## src/rtl/monitor_baterias_pkg.sv

```systemverilog
// Shared definitions for the battery monitor: per-channel state encoding and
// default parameter values.
package monitor_baterias_pkg;

  typedef enum logic [1:0] {
    NORMAL   = 2'd0,
    ENTRANDO = 2'd1,
    BAJA     = 2'd2,
    SALIENDO = 2'd3
  } estado_t;

  localparam int unsigned N_BAT_DEF       = 2;
  localparam int unsigned ANCHO_DEF       = 4;
  localparam int unsigned UMBRAL_BAJO_DEF = 2;
  localparam int unsigned UMBRAL_ALTO_DEF = 4;
  localparam int unsigned FILTRO_DEF      = 3;

endpackage

```

## src/rtl/canal_bateria.sv

```systemverilog
// One battery channel: debounced low-charge FSM with hysteresis, debounce
// counter and sticky alarm latch.
// Ports:
//   clk, rst_n    - clock, async active-low reset
//   i_habilitar   - 0 forces the FSM to NORMAL and clears the counter
//   i_muestra     - charge sample for this channel
//   i_ack         - clears the alarm (a simultaneous new warning wins)
//   o_adv_sig_c   - next-cycle warning value (registered by the top level)
//   o_alarma      - sticky alarm (registered)
module canal_bateria
  import monitor_baterias_pkg::*;
#(
  parameter int unsigned ANCHO       = ANCHO_DEF,
  parameter int unsigned UMBRAL_BAJO = UMBRAL_BAJO_DEF,
  parameter int unsigned UMBRAL_ALTO = UMBRAL_ALTO_DEF,
  parameter int unsigned FILTRO      = FILTRO_DEF
) (
  input  logic             clk,
  input  logic             rst_n,
  input  logic             i_habilitar,
  input  logic [ANCHO-1:0] i_muestra,
  input  logic             i_ack,
  output logic             o_adv_sig_c,
  output logic             o_alarma
);

  localparam int unsigned CW = $clog2(FILTRO + 1);
  localparam logic [CW-1:0]    FILTRO_C = CW'(FILTRO);
  localparam logic [ANCHO-1:0] BAJO_C   = ANCHO'(UMBRAL_BAJO);
  localparam logic [ANCHO-1:0] ALTO_C   = ANCHO'(UMBRAL_ALTO);
  localparam bit               DIRECTO  = (FILTRO == 1);

  estado_t       r_estado, w_estado_sig;
  logic [CW-1:0] r_cnt, w_cnt_sig;
  logic          r_alarma;
  logic          w_bajo, w_alto, w_entra_baja;

  assign w_bajo = (i_muestra <= BAJO_C);
  assign w_alto = (i_muestra >= ALTO_C);

  // State and counter register
  always_ff @(posedge clk or negedge rst_n) begin
    if (!rst_n) begin
      r_estado <= NORMAL;
      r_cnt    <= '0;
    end else begin
      r_estado <= w_estado_sig;
      r_cnt    <= w_cnt_sig;
    end
  end

  // Next-state and debounce counter; the counter is zero in the stable states
  always_comb begin
    w_estado_sig = r_estado;
    w_cnt_sig    = r_cnt;
    if (!i_habilitar) begin
      w_estado_sig = NORMAL;
      w_cnt_sig    = '0;
    end else begin
      case (r_estado)
        NORMAL: begin
          if (w_bajo) begin
            if (DIRECTO) begin
              w_estado_sig = BAJA;
              w_cnt_sig    = '0;
            end else begin
              w_estado_sig = ENTRANDO;
              w_cnt_sig    = CW'(1);
            end
          end
        end
        ENTRANDO: begin
          if (w_bajo) begin
            if (r_cnt + CW'(1) >= FILTRO_C) begin
              w_estado_sig = BAJA;
              w_cnt_sig    = '0;
            end else begin
              w_cnt_sig = r_cnt + CW'(1);
            end
          end else begin
            w_estado_sig = NORMAL;
            w_cnt_sig    = '0;
          end
        end
        BAJA: begin
          if (w_alto) begin
            if (DIRECTO) begin
              w_estado_sig = NORMAL;
              w_cnt_sig    = '0;
            end else begin
              w_estado_sig = SALIENDO;
              w_cnt_sig    = CW'(1);
            end
          end
        end
        SALIENDO: begin
          if (w_alto) begin
            if (r_cnt + CW'(1) >= FILTRO_C) begin
              w_estado_sig = NORMAL;
              w_cnt_sig    = '0;
            end else begin
              w_cnt_sig = r_cnt + CW'(1);
            end
          end else begin
            w_estado_sig = BAJA;
            w_cnt_sig    = '0;
          end
        end
        default: begin
          w_estado_sig = NORMAL;
          w_cnt_sig    = '0;
        end
      endcase
    end
  end

  // Outputs: a new warning is an entry into BAJA from outside the low region
  always_comb begin
    o_adv_sig_c  = (w_estado_sig == BAJA) || (w_estado_sig == SALIENDO);
    w_entra_baja = (w_estado_sig == BAJA) &&
                   ((r_estado == NORMAL) || (r_estado == ENTRANDO));
  end

  // Sticky alarm: set has priority over acknowledge
  always_ff @(posedge clk or negedge rst_n) begin
    if (!rst_n) begin
      r_alarma <= 1'b0;
    end else if (w_entra_baja) begin
      r_alarma <= 1'b1;
    end else if (i_ack) begin
      r_alarma <= 1'b0;
    end
  end

  assign o_alarma = r_alarma;

endmodule

```

## src/rtl/monitor_baterias.sv

```systemverilog
// Multi-channel battery charge monitor.
// Ports:
//   clk, rst_n        - clock, async active-low reset
//   habilitar         - monitoring enable
//   carga             - packed samples, channel i at [i*ANCHO +: ANCHO]
//   ack               - per-channel alarm acknowledge
//   advertencia       - debounced low-charge warning per channel
//   descargada        - sample was zero on the previous edge
//   alarma            - sticky alarm per channel
//   num_advertencias  - number of warnings currently set
module monitor_baterias
  import monitor_baterias_pkg::*;
#(
  parameter int unsigned N_BAT       = N_BAT_DEF,
  parameter int unsigned ANCHO       = ANCHO_DEF,
  parameter int unsigned UMBRAL_BAJO = UMBRAL_BAJO_DEF,
  parameter int unsigned UMBRAL_ALTO = UMBRAL_ALTO_DEF,
  parameter int unsigned FILTRO      = FILTRO_DEF
) (
  input  logic                         clk,
  input  logic                         rst_n,
  input  logic                         habilitar,
  input  logic [N_BAT*ANCHO-1:0]       carga,
  input  logic [N_BAT-1:0]             ack,
  output logic [N_BAT-1:0]             advertencia,
  output logic [N_BAT-1:0]             descargada,
  output logic [N_BAT-1:0]             alarma,
  output logic [$clog2(N_BAT+1)-1:0]   num_advertencias
);

  localparam int unsigned NW = $clog2(N_BAT + 1);

  logic [N_BAT-1:0] w_adv_sig;
  logic [N_BAT-1:0] w_desc_sig;
  logic [NW-1:0]    w_num_sig;
  logic [N_BAT-1:0] r_adv;
  logic [N_BAT-1:0] r_desc;
  logic [NW-1:0]    r_num;

  for (genvar i = 0; i < N_BAT; i++) begin : g_canal
    logic [ANCHO-1:0] w_muestra;
    assign w_muestra     = carga[i*ANCHO +: ANCHO];
    assign w_desc_sig[i] = (w_muestra == '0);

    canal_bateria #(
      .ANCHO       (ANCHO),
      .UMBRAL_BAJO (UMBRAL_BAJO),
      .UMBRAL_ALTO (UMBRAL_ALTO),
      .FILTRO      (FILTRO)
    ) u_canal (
      .clk         (clk),
      .rst_n       (rst_n),
      .i_habilitar (habilitar),
      .i_muestra   (w_muestra),
      .i_ack       (ack[i]),
      .o_adv_sig_c (w_adv_sig[i]),
      .o_alarma    (alarma[i])
    );
  end

  // Popcount of the next warning vector so the count lands with advertencia
  always_comb begin
    w_num_sig = '0;
    for (int i = 0; i < N_BAT; i++) begin
      w_num_sig = w_num_sig + NW'(w_adv_sig[i]);
    end
  end

  // Output registers
  always_ff @(posedge clk or negedge rst_n) begin
    if (!rst_n) begin
      r_adv  <= '0;
      r_desc <= '0;
      r_num  <= '0;
    end else begin
      r_adv  <= w_adv_sig;
      r_desc <= w_desc_sig;
      r_num  <= w_num_sig;
    end
  end

  assign advertencia      = r_adv;
  assign descargada       = r_desc;
  assign num_advertencias = r_num;

endmodule

```

## config.mk

```make
export PLATFORM = asap7
export DESIGN_NAME = monitor_baterias
export DESIGN_NICKNAME = d
export VERILOG_FILES = /design/src/rtl/monitor_baterias_pkg.sv /design/src/rtl/canal_bateria.sv /design/src/rtl/monitor_baterias.sv
export SDC_FILE = /design/constraint.sdc
export NUM_CORES = 1
export LEC_CHECK = 0
export BUFFER_PORTS_ARGS = -buffer_cell BUFx2_ASAP7_75t_R
export CORE_MARGIN = 1
export CORE_UTILIZATION = 35
export CORNER = BC
export CTS_BUF_LIST = BUFx8_ASAP7_75t_R
export CTS_CLUSTER_DIAMETER = 15
export CTS_CLUSTER_SIZE = 14
export DETAILED_ROUTE_END_ITERATION = 8
export GPL_TIMING_DRIVEN = 0
export RECOVER_POWER = 25
export SLEW_MARGIN = 10
export SYNTH_ARGS = -nofsm -noshare
export SYNTH_HDL_FRONTEND = slang
export SYNTH_HIERARCHICAL = 1
export SYNTH_MINIMUM_KEEP_SIZE = 0
export SYNTH_SLANG_ARGS = --single-unit
```

## constraint.sdc

```tcl
# times in ps, capacitances in fF
create_clock -name clk -period 195 [get_ports clk]
set_input_delay 9.75 -clock clk [delete_from_list [all_inputs] [get_ports clk]]
set_output_delay 9.75 -clock clk [all_outputs]
set_load 5 [all_outputs]
```

## asap7_excerpts/config.mk

```make
# Some lines of asap7/config.mk
# A value set with ?= is a default, which the design's own settings replace.
export DONT_USE_CELLS          = *x1p*_ASAP7* *xp*_ASAP7*
export DONT_USE_CELLS          += SDF* ICG*
export PLACE_DENSITY ?= 0.60
export MIN_ROUTING_LAYER       ?= M2
export MIN_CLK_ROUTING_LAYER   ?= M4
export MAX_ROUTING_LAYER       ?= M7
```

## asap7_excerpts/tech.lef

```lef
# Some lines of asap7/lef/asap7_tech_1x_201209.lef
LAYER M1
  TYPE ROUTING ;
  DIRECTION VERTICAL ;
  PITCH 0.036 ;
  WIDTH 0.018 ;
END M1
LAYER M2
  TYPE ROUTING ;
  DIRECTION HORIZONTAL ;
  WIDTH 0.018 ;
  PITCH 0.045 0.036 ;
END M2
LAYER M3
  TYPE ROUTING ;
  DIRECTION VERTICAL ;
  PITCH 0.036 ;
  WIDTH 0.018 ;
END M3
LAYER M4
  TYPE ROUTING ;
  DIRECTION HORIZONTAL ;
  PITCH 0.048 ;
  WIDTH 0.024 ;
END M4
LAYER M5
  TYPE ROUTING ;
  DIRECTION VERTICAL ;
  PITCH 0.048 ;
  WIDTH 0.024 ;
END M5
LAYER M6
  TYPE ROUTING ;
  DIRECTION HORIZONTAL ;
  PITCH 0.064 ;
  WIDTH 0.032 ;
END M6
LAYER M7
  TYPE ROUTING ;
  DIRECTION VERTICAL ;
  PITCH 0.064 ;
  WIDTH 0.032 ;
  TYPE ROUTING ;
  DIRECTION VERTICAL ;
END M7
# Some lines of asap7/lef/asap7sc7p5t_28_R_1x_220121a.lef
SITE asap7sc7p5t
  CLASS CORE ;
  SIZE 0.054 BY 0.270 ;
END asap7sc7p5t
```

## asap7_excerpts/setRC.tcl

```tcl
# Some lines of asap7/setRC.tcl
# Resistance in kohm and capacitance in fF, per um of wire. Final timing uses extracted values instead.
set_layer_rc -layer M2 -resistance 4.62311E-02 -capacitance 1.84542E-01
set_layer_rc -layer M3 -resistance 3.63251E-02 -capacitance 1.53955E-01
set_layer_rc -layer M4 -resistance 2.03083E-02 -capacitance 1.89434E-01
set_layer_rc -layer M5 -resistance 1.93005E-02 -capacitance 1.71593E-01
set_layer_rc -layer M6 -resistance 1.18619E-02 -capacitance 1.76146E-01
set_layer_rc -layer M7 -resistance 1.25311E-02 -capacitance 1.47030E-01
set_wire_rc -signal -resistance 3.23151E-02 -capacitance 1.73323E-01
set_wire_rc -clock -resistance 5.13971E-02 -capacitance 1.44549E-01
```

## asap7_excerpts/cells.lib

```liberty
/* An excerpt, not the whole library; the values are those that the flow read. Cells: for some kinds
   of gate, the type with the most instances after synthesis of the first run. Some cells of the
   worst setup path after layout of the first run are included. Some of that path's arcs have their
   delay table, in full. Further tables are examples, with their first few index points only. Units
   and nominal conditions, the same in each file, are given once. Other cells, attributes and tables
   are omitted. */
/* asap7/lib/NLDM/asap7sc7p5t_INVBUF_RVT_FF_nldm_220122.lib.gz */
library (asap7sc7p5t_INVBUF_RVT_FF_nldm_211120) {
  delay_model : table_lookup;
  capacitive_load_unit (1,ff);
  leakage_power_unit : "1pW";
  time_unit : "1ps";
  voltage_unit : "1V";
  nom_temperature : 0;
  nom_voltage : 0.77;
  operating_conditions (PVT_0P77V_0C) {
    process : 1;
    temperature : 0;
    voltage : 0.77;
  }
  lu_table_template (delay_template_7x7_x1) {
    variable_1 : input_net_transition;
    variable_2 : total_output_net_capacitance;
  }
  power_lut_template (power_template_7x7_x1) {
    variable_1 : input_transition_time;
    variable_2 : total_output_net_capacitance;
  }
  cell (INVx1_ASAP7_75t_R) {
    area : 0.04374;
    leakage_power () {
      value : 32.6162;
    }
    pin (Y) {
      direction : output;
      function : "!A";
      max_capacitance : 46.08;
      timing () {
        related_pin : "A";
        timing_sense : negative_unate;
        timing_type : combinational;
        cell_fall (delay_template_7x7_x1) {
          index_1 ("5, 10, 20, 40, 80, 160, 320");
          index_2 ("0.72, 1.44, 2.88, 5.76, 11.52, 23.04, 46.08");
          values ( \
            "4.69356, 6.37879, 9.72935, 16.3992, 29.7051, 56.2699, 109.458", \
            "5.91043, 7.93671, 11.3697, 17.9746, 31.2557, 57.8164, 110.967", \
            "7.4414, 10.1602, 14.3589, 21.2492, 34.4354, 61.0358, 114.182", \
            "9.35102, 13.0167, 18.6943, 27.2499, 40.9069, 67.4718, 120.526", \
            "11.6061, 16.525, 24.021, 35.6269, 53.035, 80.1167, 133.667", \
            "14.0438, 20.6049, 30.6629, 45.8437, 69.4384, 104.651, 159.314", \
            "15.9662, 24.7547, 38.2493, 58.9832, 90.5531, 137.12, 207.424" \
          );
        }
      }
      internal_power () {
        related_pin : "A";
        rise_power (power_template_7x7_x1) {
          index_1 ("5, 10, 20");
          index_2 ("0.72, 1.44");
          values ( \
            "0.156114, 0.160783", \
            "0.150311, 0.153121", \
            "0.152338, 0.153436" \
          );
        }
      }
    }
    pin (A) {
      direction : input;
      capacitance : 0.683716;
      rise_capacitance : 0.683678;
      fall_capacitance : 0.683716;
    }
  }
}
/* asap7/lib/NLDM/asap7sc7p5t_OA_RVT_FF_nldm_211120.lib.gz */
library (asap7sc7p5t_OA_RVT_FF_nldm_211120) {
  cell (OA211x2_ASAP7_75t_R) {
    area : 0.11664;
    leakage_power () {
      value : 109.87;
    }
    pin (Y) {
      direction : output;
      function : "(A1 * B * C) + (A2 * B * C)";
      max_capacitance : 92.16;
    }
    pin (A1) {
      direction : input;
      capacitance : 0.541166;
      rise_capacitance : 0.536639;
      fall_capacitance : 0.541166;
    }
    pin (A2) {
      direction : input;
      capacitance : 0.570419;
      rise_capacitance : 0.570067;
      fall_capacitance : 0.570419;
    }
    pin (B) {
      direction : input;
      capacitance : 0.437017;
      rise_capacitance : 0.437017;
      fall_capacitance : 0.430291;
    }
    pin (C) {
      direction : input;
      capacitance : 0.447261;
      rise_capacitance : 0.447261;
      fall_capacitance : 0.439142;
    }
  }
}
/* asap7/lib/NLDM/asap7sc7p5t_SIMPLE_RVT_FF_nldm_211120.lib.gz */
library (asap7sc7p5t_SIMPLE_RVT_FF_nldm_250407) {
  lu_table_template (delay_template_7x7) {
    variable_1 : input_net_transition;
    variable_2 : total_output_net_capacitance;
  }
  cell (AND4x1_ASAP7_75t_R) {
    area : 0.10206;
    cell_leakage_power : 60.849;
    leakage_power () {
      value : 60.849;
    }
    pin (Y) {
      direction : output;
      function : "(A * B * C * D)";
      max_capacitance : 46.08;
    }
    pin (A) {
      direction : input;
      capacitance : 0.65759;
      rise_capacitance : 0.656388;
      fall_capacitance : 0.65759;
    }
    pin (B) {
      direction : input;
      capacitance : 0.613859;
      rise_capacitance : 0.613859;
      fall_capacitance : 0.603316;
    }
    pin (C) {
      direction : input;
      capacitance : 0.612111;
      rise_capacitance : 0.612111;
      fall_capacitance : 0.600632;
    }
    pin (D) {
      direction : input;
      capacitance : 0.630056;
      rise_capacitance : 0.630056;
      fall_capacitance : 0.617848;
    }
  }
  cell (NAND2x1_ASAP7_75t_R) {
    area : 0.08748;
    cell_leakage_power : 73.0228;
    leakage_power () {
      value : 73.0228;
    }
    pin (Y) {
      direction : output;
      function : "(!A) + (!B)";
      max_capacitance : 46.08;
    }
    pin (A) {
      direction : input;
      capacitance : 1.07898;
      rise_capacitance : 1.07898;
      fall_capacitance : 1.04531;
    }
    pin (B) {
      direction : input;
      capacitance : 1.08055;
      rise_capacitance : 1.07894;
      fall_capacitance : 1.08055;
    }
  }
  cell (OR3x1_ASAP7_75t_R) {
    area : 0.08748;
    pin (Y) {
      direction : output;
      function : "(A) + (B) + (C)";
      max_capacitance : 46.08;
      timing () {
        related_pin : "C";
        timing_sense : positive_unate;
        timing_type : combinational;
        cell_fall (delay_template_7x7) {
          index_1 ("5, 10, 20, 40, 80, 160, 320");
          index_2 ("0.72, 1.44, 2.88, 5.76, 11.52, 23.04, 46.08");
          values ( \
            "19.7481, 22.3152, 26.5745, 33.9556, 47.627, 74.3527, 127.546", \
            "20.6325, 23.1986, 27.4568, 34.8433, 48.5186, 75.2448, 128.466", \
            "22.3352, 24.8895, 29.1497, 36.5426, 50.231, 76.9363, 130.167", \
            "24.8863, 27.5249, 31.9081, 39.4055, 53.1461, 79.8719, 133.097", \
            "28.8688, 31.6153, 36.1276, 43.787, 57.6517, 84.5071, 137.781", \
            "35.5537, 38.5003, 43.2339, 51.0964, 65.1403, 92.0723, 145.468", \
            "46.9844, 50.262, 55.4162, 63.687, 78.1133, 105.19, 158.615" \
          );
        }
      }
    }
    pin (A) {
      direction : input;
      capacitance : 0.653695;
      rise_capacitance : 0.653695;
      fall_capacitance : 0.652467;
    }
    pin (B) {
      direction : input;
      capacitance : 0.613187;
      rise_capacitance : 0.60146;
      fall_capacitance : 0.613187;
    }
    pin (C) {
      direction : input;
      capacitance : 0.646268;
      rise_capacitance : 0.633163;
      fall_capacitance : 0.646268;
    }
  }
}
/* asap7/lib/NLDM/asap7sc7p5t_SEQ_RVT_FF_nldm_220123.lib */
library (asap7sc7p5t_SEQ_RVT_FF_nldm_220123) {
  lu_table_template (delay_template_7x7) {
    variable_1 : input_net_transition;
    variable_2 : total_output_net_capacitance;
  }
  power_lut_template (passive_power_template_7x1) {
    variable_1 : input_transition_time;
  }
  cell (DFFASRHQNx1_ASAP7_75t_R) {
    area : 0.37908;
    leakage_power () {
      value : 190.671;
    }
    pin (QN) {
      direction : output;
      function : "IQN";
      max_capacitance : 46.08;
      timing () {
        related_pin : "CLK";
        timing_sense : non_unate;
        timing_type : rising_edge;
        cell_rise (delay_template_7x7) {
          index_1 ("5, 10, 20, 40, 80, 160, 320");
          index_2 ("0.72, 1.44, 2.88, 5.76, 11.52, 23.04, 46.08");
          values ( \
            "36.9439, 40.4758, 46.3054, 55.9834, 72.4464, 103.23, 163.707", \
            "38.459, 42.001, 47.8334, 57.5094, 74.0094, 104.727, 165.441", \
            "41.1668, 44.7092, 50.5411, 60.2201, 76.7139, 107.432, 168.159", \
            "45.1073, 48.6359, 54.4694, 64.1477, 80.6348, 111.372, 172.001", \
            "50.24, 53.786, 59.6159, 69.2883, 85.7843, 116.456, 177.253", \
            "56.9003, 60.432, 66.263, 75.9417, 92.3965, 123.158, 183.723", \
            "64.9872, 68.507, 74.3301, 83.9773, 100.474, 131.281, 191.669" \
          );
        }
      }
    }
    pin (CLK) {
      direction : input;
      capacitance : 0.503152;
      rise_capacitance : 0.503152;
      fall_capacitance : 0.502958;
      internal_power () {
        when : "(!D * !RESETN * !SETN * !QN)";
        rise_power (passive_power_template_7x1) {
          index_1 ("5, 10");
          values ( \
            "0.3345, 0.32966" \
          );
        }
      }
    }
    pin (D) {
      direction : input;
      capacitance : 0.623429;
      rise_capacitance : 0.623429;
      fall_capacitance : 0.620511;
    }
    pin (RESETN) {
      direction : input;
      capacitance : 0.802909;
      rise_capacitance : 0.802909;
      fall_capacitance : 0.800303;
    }
    pin (SETN) {
      direction : input;
      capacitance : 1.16446;
      rise_capacitance : 1.16211;
      fall_capacitance : 1.16446;
    }
    ff (IQN,IQNN) {
      clear : "!SETN";
      clocked_on : "CLK";
      next_state : "!D";
      preset : "!RESETN";
    }
  }
}
```

The excerpt's cells in the synthesized netlist of the first run.
Cells by type: DFFASRHQNx1 (count 16, total area 6.065 µm²); INVx1 (count 16, total area 0.700 µm²); OA211x2 (count 6, total area 0.700 µm²); AND4x1 (count 4, total area 0.408 µm²); NAND2x1 (count 4, total area 0.350 µm²); OR3x1 (count 2, total area 0.175 µm²); other types (13) (count 33, total area 3.091 µm²); all cells (count 81, total area 11.489 µm²).

Slew, load and delay along the final worst setup path of the first run. Extracted parasitics: loads include the wires, and delays are computed at the effective capacitance, not at the whole load.

Path type: register to register. Clock arrival at the launching flip-flop: 32.9 ps.

Arc by arc: DFFASRHQNx1 (timing arc CLK to QN, edges rise to rise, wire delay to the input 0.0 ps, input slew 10.1 ps, fanout 3, output load 2.18 fF, arc delay 45.0 ps, arrival at the output 77.9 ps); INVx1 (timing arc A to Y, edges rise to fall, wire delay to the input 0.2 ps, input slew 23.4 ps, fanout 3, output load 2.23 fF, arc delay 13.0 ps, arrival at the output 91.1 ps); OR3x1 (timing arc C to Y, edges fall to fall, wire delay to the input 0.1 ps, input slew 16.7 ps, fanout 2, output load 1.73 fF, arc delay 25.1 ps, arrival at the output 116.3 ps); OA21x2 (timing arc A2 to Y, edges fall to fall, wire delay to the input 0.3 ps, input slew 14.3 ps, fanout 1, output load 0.81 fF, arc delay 18.5 ps, arrival at the output 135.0 ps); OA21x2 (timing arc A2 to Y, edges fall to fall, wire delay to the input 0.1 ps, input slew 6.5 ps, fanout 4, output load 3.38 fF, arc delay 20.3 ps, arrival at the output 155.4 ps); XOR2x2 (timing arc B to Y, edges fall to rise, wire delay to the input 0.4 ps, input slew 13.4 ps, fanout 1, output load 0.71 fF, arc delay 25.1 ps, arrival at the output 180.9 ps).

Data arrival time: 181.0 ps. Required time: 214.7 ps. Setup slack: 33.7 ps.

==> results of run 1 <==
-- layer usage --
metal / up-vias / wire, µm
M7: - / 0
M6: 0 / 0
M5: 0 / 16
M4: 18 / 18
M3: 50 / 99
M2: 465 / 71
M1: 345 / -
-- flip-flops by register name, summed over array words and instances (netlist names) --
signal and cells:
num_advertencias 2, g_canal.u_canal/r_cnt 4, advertencia 2, descargada 2, g_canal.u_canal/r_estado 4, g_canal.u_canal/o_alarma 2
-- cells in the mapped netlist (3+ instances only) --
cell type / number
AND3x1: 4
AND4x1: 4
DFFASRHQNx1: 16
INVx1: 16
INVx2: 4
NAND2x1: 4
OA211x2: 6
OA21x2: 6
TIEHIx1: 3
-- area by class of cell --
cell class	count	area [µm²]	area share [%]
tap	40	1.166	7.273
sequential	16	6.065	37.82
multi-input combinational	42	4.359	27.18
inverter	20	0.9331	5.818
clock buffer	4	0.6998	4.364
timing repair buffer	29	2.114	13.18
tie	16	0.6998	4.364
-- cell families (layout without fill, tap and decap cells) --
kind of cell,Yosys count,count (layout)
XOR/XNOR,1,1
other,3,16
buffers and inverters,20,53
AO/OA/AOI/OAI,18,18
AND/OR/NAND/NOR,23,23
flip-flops,16,16
-- worst reg2reg max path: stages, from the launching register on --
cell         delay [ps]
DFFASRHQNx1          45
INVx1                13
OR3x1                25
OA21x2               19
OA21x2               20
XOR2x2               25
-- through the flow --
step	area [µm²]	utilization (%)	power (mW)	cells
floorplan	12.06	-	0.08740	94
global placement	14.68	47.95	0.09950	154
detailed placement	14.68	47.95	0.09996	154
CTS	16.04	52.38	0.2374	167
global route	16.04	52.38	0.2428	167
finish	16.04	52.38	0.2355	167
-- repair_timing --
action | in CTS | in global routing
hold buffers | 9 | 0
resized for setup | 0 | 0
endpoints found under the hold margin | 24 | 0
-- power by group --
group          leakage (nW)  switching, mW  internal (mW)  total (mW)
Combinational          5.32         0.0163         0.0110      0.0273
Sequential             1.62        0.00181         0.0729      0.0748
Clock                 0.609         0.0410         0.0924       0.133
-- final timing paths --
kind | from | slack, ps | to
max | g_canal[1].u_canal/r_cnt[0]$_DFFE_PN0P_ | 34 | num_advertencias[0]$_DFF_PN0_
min | carga[1] | 3 | descargada[0]$_DFF_PN0_
max reg2reg | g_canal[1].u_canal/r_cnt[0]$_DFFE_PN0P_ | 34 | num_advertencias[0]$_DFF_PN0_
min reg2reg | g_canal[0].u_canal/o_alarma$_DFFE_PN0P_ | 49 | g_canal[0].u_canal/o_alarma$_DFFE_PN0P_
max in group asynchronous | rst_n | 179 | g_canal[0].u_canal/r_cnt[1]$_DFFE_PN0P_
min in group asynchronous | rst_n | 4 | g_canal[0].u_canal/o_alarma$_DFFE_PN0P_
==> run_results.csv, run 1 <==
group,metric,value,unit
outcome,status,"finished, final reports clean",
grt,grt-busiest-layer,"M2",
floorplan,die_h,7.729,µm
setup_path,cp-start-kind,"register",
grt,grt_pass1_wl,336,µm
setup_path,crit_required,215,ps
sta,hold_ws,3.167,ps
cts,cts.path.max_buffers,2,
setup_path,r2r_cells,5,
detailed_routing,drt_iter0_markers,23,
detailed_routing,drc,0,
sta,slew-limit-headroom,84.03,%
sta,rsz0062_at_grt,"no",
grt,grtUsagem4,1.822,%
layout,area_delta_synth_final,39.59,%
logic_synthesis,synth_fa_ha_area_share,0,%
layout,final_cell_mix,"BUFx2 (29), INVx1 (16), DFFASRHQNx1 (16), TIEHIx1 (16)",
pwr,p_leak,7.544,nW
sta,finalHoldViolations,0,
sta,tightest_slew,51.11,ps
sta,setup_viol,0,
setup_path,cp_cell_sequence,"INVx1 -> OR3x1 -> OA21x2 -> OA21x2 -> XOR2x2",
logic_synthesis,yosys.area.top_type,"DFFASRHQNx1",
cts,cts_root_buf,"BUFx8",
logic_synthesis,synth-compound-area-share,17.77,%
sta,final.setup.worst_slack,33.71,ps
cts,clock_latency,33,ps
grt,grt_pass1_vias,860,
pwr,p_per_area,14680,nW/µm²
job,drv_cap,0,
setup_path,max_stage_delay,45,ps
logic_synthesis,ys.warnings.count,34,
sta,final.setup.tns,0,ps
setup_path,worst-setup-path-type,"reg -> reg",
setup_path,cp-end-kind,"register",
setup_path,crit_cells,5,
sta,drv_slew,0,
logic_synthesis,synthTopCellsByArea,"DFFASRHQNx1 (53%), INVx1 (6.1%), OA211x2 (6.1%), OA21x2 (5.3%), AND4x1 (3.6%)",
placement,dp_hpwl,152.9,µm
min_path,hold_depth,4,
sta,skew,0.9148,ps
grt,gr-usage-m2,9.108,%
layout,n_fill_cell,169,
detailed_routing,routedWlPerCell,1.228,µm
logic_synthesis,netlist_instances,81,
logic_synthesis,synth_top_area_share,52.79,%
grt,grt_max_degree,17,
floorplan,die-area,59.74,µm²
min_path,hold_path_class,"in -> reg",
logic_synthesis,syn_avg_cell_area,0.1418,µm²
layout,layout-drive-gt1-share,43.31,%
setup_path,path_common_cell,"OA21x2",
placement,gp_congestion,0.4730,
cts,h-tree-depth,1,
grt,m3_usage,8.466,%
floorplan,die_x,7.729,µm
logic_synthesis,async_flop_share,100.0,%
cts,post_cts.repair.setup_buffers,0,
layout,final_nets,141,
setup_path,critical_path_arrival,181,ps
detailed_routing,vias_per_cell,5.257,
floorplan,start_util,37.52,%
sta,max_freq,6200,MHz
logic_synthesis,synth_ff_type,"DFFASRHQNx1",
cts,clk_pin_slew_worst_paths,10,ps
floorplan,core,30.62,µm²
pwr,ir_drop,8584,µV
logic_synthesis,ys_seq_area_share,52.79,%
setup_path,crit_slowest_cell,"DFFASRHQNx1",
grt,track_usage,4.498,%
logic_synthesis,synth_comb_area_leader,"simple AND/OR/NAND/NOR gates",
setup_path,worstPathMaxFanout,4,
detailed_routing,vias,878,
detailed_routing,firstDrtPassIters,2,
floorplan,rows,20,
placement,pre_cts_ws,37.45,ps
detailed_routing,drt-total-wl,205,µm
floorplan,io_pins,21,
grt,grt.overflow.total,0,
sta,finalCritPeriodShare,82.71,%
placement,io_buffers,20,
setup_path,critPathBufInv,1,
logic_synthesis,synth.distinct_cells,19,
cts,cts_tree,"done",
detailed_routing,postRouteAntennaNets,0,
setup_path,critPathTopFamily,"flip-flops",
layout,diodes,0,
logic_synthesis,ys_ff_latch,16,
cts,cts.sinks,16,
logic_synthesis,synth_xor_area_share,1.396,%
sta,min_period,161.3,ps
cts,cts_buffers,3,
logic_synthesis,syn_area,11.49,µm²
logic_synthesis,synth-simple-area-share,18.78,%
layout,final_common_cell,"BUFx2",
Power figures use the tool's default switching activity.
==> run 2: changes to the inputs <==
Clock period 195 ps to 160 ps, I/O delays scaled along.
==> run 2 against run 1 <==
Compared with the run above: routed wire length grew 0.49%; critical path depth is the same; sequential power grew 22%; highest routed layer unchanged; utilization grew 1.5 points; die area is the same; flip-flop and latch count is the same; maximum frequency grew 3.1%; largest power group unchanged; non-clock buffer count grew 3.
==> run_results.csv, run 2 (synthesis results as in run 1) <==
group,metric,value,unit
detailed_routing,drt_iter0_markers,23,
detailed_routing,m4_length,19,µm
layout,final_cells,170,
setup_path,r2r-end,"num_advertencias[0]$_DFF_PN0_",
floorplan,io_pins,21,
job,drv_cap,0,
cts,clock_latency,33,ps
placement,pre_cts_ws,2.454,ps
pwr,ir_drop,10530,µV
cts,cts_buffers,3,
setup_path,cp-end-kind,"register",
grt,grt_pass1_wl,336,µm
setup_path,cp_cell_sequence,"INVx2 -> OR3x1 -> OA21x2 -> OA21x2 -> XOR2x2",
layout,final_cell_mix,"BUFx2 (29), DFFASRHQNx1 (16), TIEHIx1 (16)",
sta,max_freq,6394,MHz
setup_path,cp-start-kind,"register",
setup_path,max_stage_delay,48,ps
floorplan,die_x,7.729,µm
layout,top_regs,"g_canal.u_canal/r_cnt (4), g_canal.u_canal/r_estado (4)",
min_path,min-delay-start,"carga[1]",
sta,tightest_slew,50.48,ps
min_path,hold_path_class,"in -> reg",
floorplan,rows,20,
setup_path,ff2ff_setup_slack,4,ps
min_path,min_to,"descargada[0]$_DFF_PN0_",
layout,multi_input_area,4.534,µm²
sta,finalCritPeriodShare,97.74,%
setup_path,critical_path_arrival,176,ps
cts,cts_tree,"done",
sta,hold_ws,1.333,ps
pwr,p_per_area,17570,nW/µm²
setup_path,reg2reg_from,"g_canal[1].u_canal/r_cnt[0]$_DFFE_PN0P_",
detailed_routing,drc,0,
pwr,p_leak,7.908,nW
layout,final_util,53.86,%
placement,gp_congestion,0.4730,
detailed_routing,top_layer_used,"M5",
layout,n_fill_cell,166,
cts,cts.sinks,16,
layout,final_common_cell,"BUFx2",
pwr,power,0.2897,mW
layout,layout-drive-gt1-share,46.15,%
detailed_routing,drt-total-wl,206,µm
grt,grt_pass1_vias,860,
grt,grt.overflow.total,0,
placement,dp_hpwl,152.9,µm
setup_path,critPathTopFamily,"flip-flops",
sta,setup_viol,0,
setup_path,worst-setup-path-type,"reg -> reg",
detailed_routing,routed-wl-m3,98,µm
setup_path,critPathBufInv,1,
placement,dpl_cell_area,14.68,µm²
layout,diodes,0,
min_path,hold_depth,4,
sta,drv_slew,0,
floorplan,die-area,59.74,µm²
sta,final.setup.tns,0,ps
detailed_routing,postRouteAntennaNets,0,
detailed_routing,firstDrtPassIters,4,
detailed_routing,wl_m2,72,µm
detailed_routing,vias_per_cell,5.088,
cts,cts.path.max_buffers,2,
placement,io_buffers,20,
setup_path,worstPathMaxFanout,4,
sta,finalHoldViolations,0,
cts,clk_pin_slew_worst_paths,10,ps
detailed_routing,routedWlPerCell,1.212,µm
cts,h-tree-depth,1,
floorplan,core,30.62,µm²
sta,min_period,156.4,ps
sta,final.setup.worst_slack,3.611,ps
floorplan,die_h,7.729,µm
outcome,status,"finished, final reports clean",
setup_path,crit_required,180,ps
sta,skew,0.8599,ps
sta,slew-limit-headroom,84.23,%
layout,final_area,16.49,µm²
floorplan,start_util,37.52,%
setup_path,crit_slowest_cell,"DFFASRHQNx1",
layout,area_delta_synth_final,43.53,%
sta,rsz0062_at_grt,"no",
layout,register_area,6.065,µm²
cts,cts_root_buf,"BUFx8",
setup_path,r2r_cells,5,
layout,final_nets,144,
setup_path,path_common_cell,"OA21x2",
grt,track_usage,4.498,%
detailed_routing,vias,865,
placement,placedCellCount,154,
grt,grt_max_degree,17,
run 2: how the worst max path moves through the flow:
stage                     cells past startpoint                       endpoint                                    start  slack [ps]
after floorplan                               5  num_advertencias[0]$_DFF_PN0_  g_canal[1].u_canal/r_cnt[0]$_DFFE_PN0P_           9
after global placement                        5  num_advertencias[0]$_DFF_PN0_  g_canal[1].u_canal/r_cnt[0]$_DFFE_PN0P_           4
after detailed placement                      5  num_advertencias[0]$_DFF_PN0_  g_canal[1].u_canal/r_cnt[0]$_DFFE_PN0P_           2
after CTS                                     5  num_advertencias[0]$_DFF_PN0_  g_canal[1].u_canal/r_cnt[0]$_DFFE_PN0P_         0.5
after global routing                          5  num_advertencias[0]$_DFF_PN0_  g_canal[1].u_canal/r_cnt[0]$_DFFE_PN0P_         0.6
final                                         5  num_advertencias[0]$_DFF_PN0_  g_canal[1].u_canal/r_cnt[0]$_DFFE_PN0P_           4
run 2: report_power, final:
group | total (mW) | switching [mW] | internal [mW]
clock | 0.163 | 0.0503 | 0.113
combinational | 0.0355 | 0.0206 | 0.0149
sequential | 0.0912 | 0.00230 | 0.0889
total | 0.290 | 0.0732 | 0.216
run 2: tightest hold or removal path, stage by stage:
cell,delay (ps)
BUFx2,11
OR4x1,11
BUFx2,12
INVx2,4
run 2: what timing repair did:
item / CTS / global route
setup buffers: 0 / 3
hold endpoints to repair: 24 / 0
hold buffers: 9 / 0
gates resized for setup: 0 / 2
endpoints found under the setup margin: 0 / 1
run 2: area by class of cell:
cell class / instances / area share, %
multi-input cells: 42 / 27.50
clock buffers: 4 / 4.244
repair buffers: 32 / 14.41
tie cells: 16 / 4.244
well taps: 40 / 7.073
flip-flops and latches: 16 / 36.78
inverters: 20 / 5.747
run 2: layer usage:
metal  vias to the layer above  track usage, %
M1                         351               -
M2                         453           9.108
M3                          43           8.466
M4                          18           1.822
M5                           0           2.861
M6                           0               0
M7                           -               0
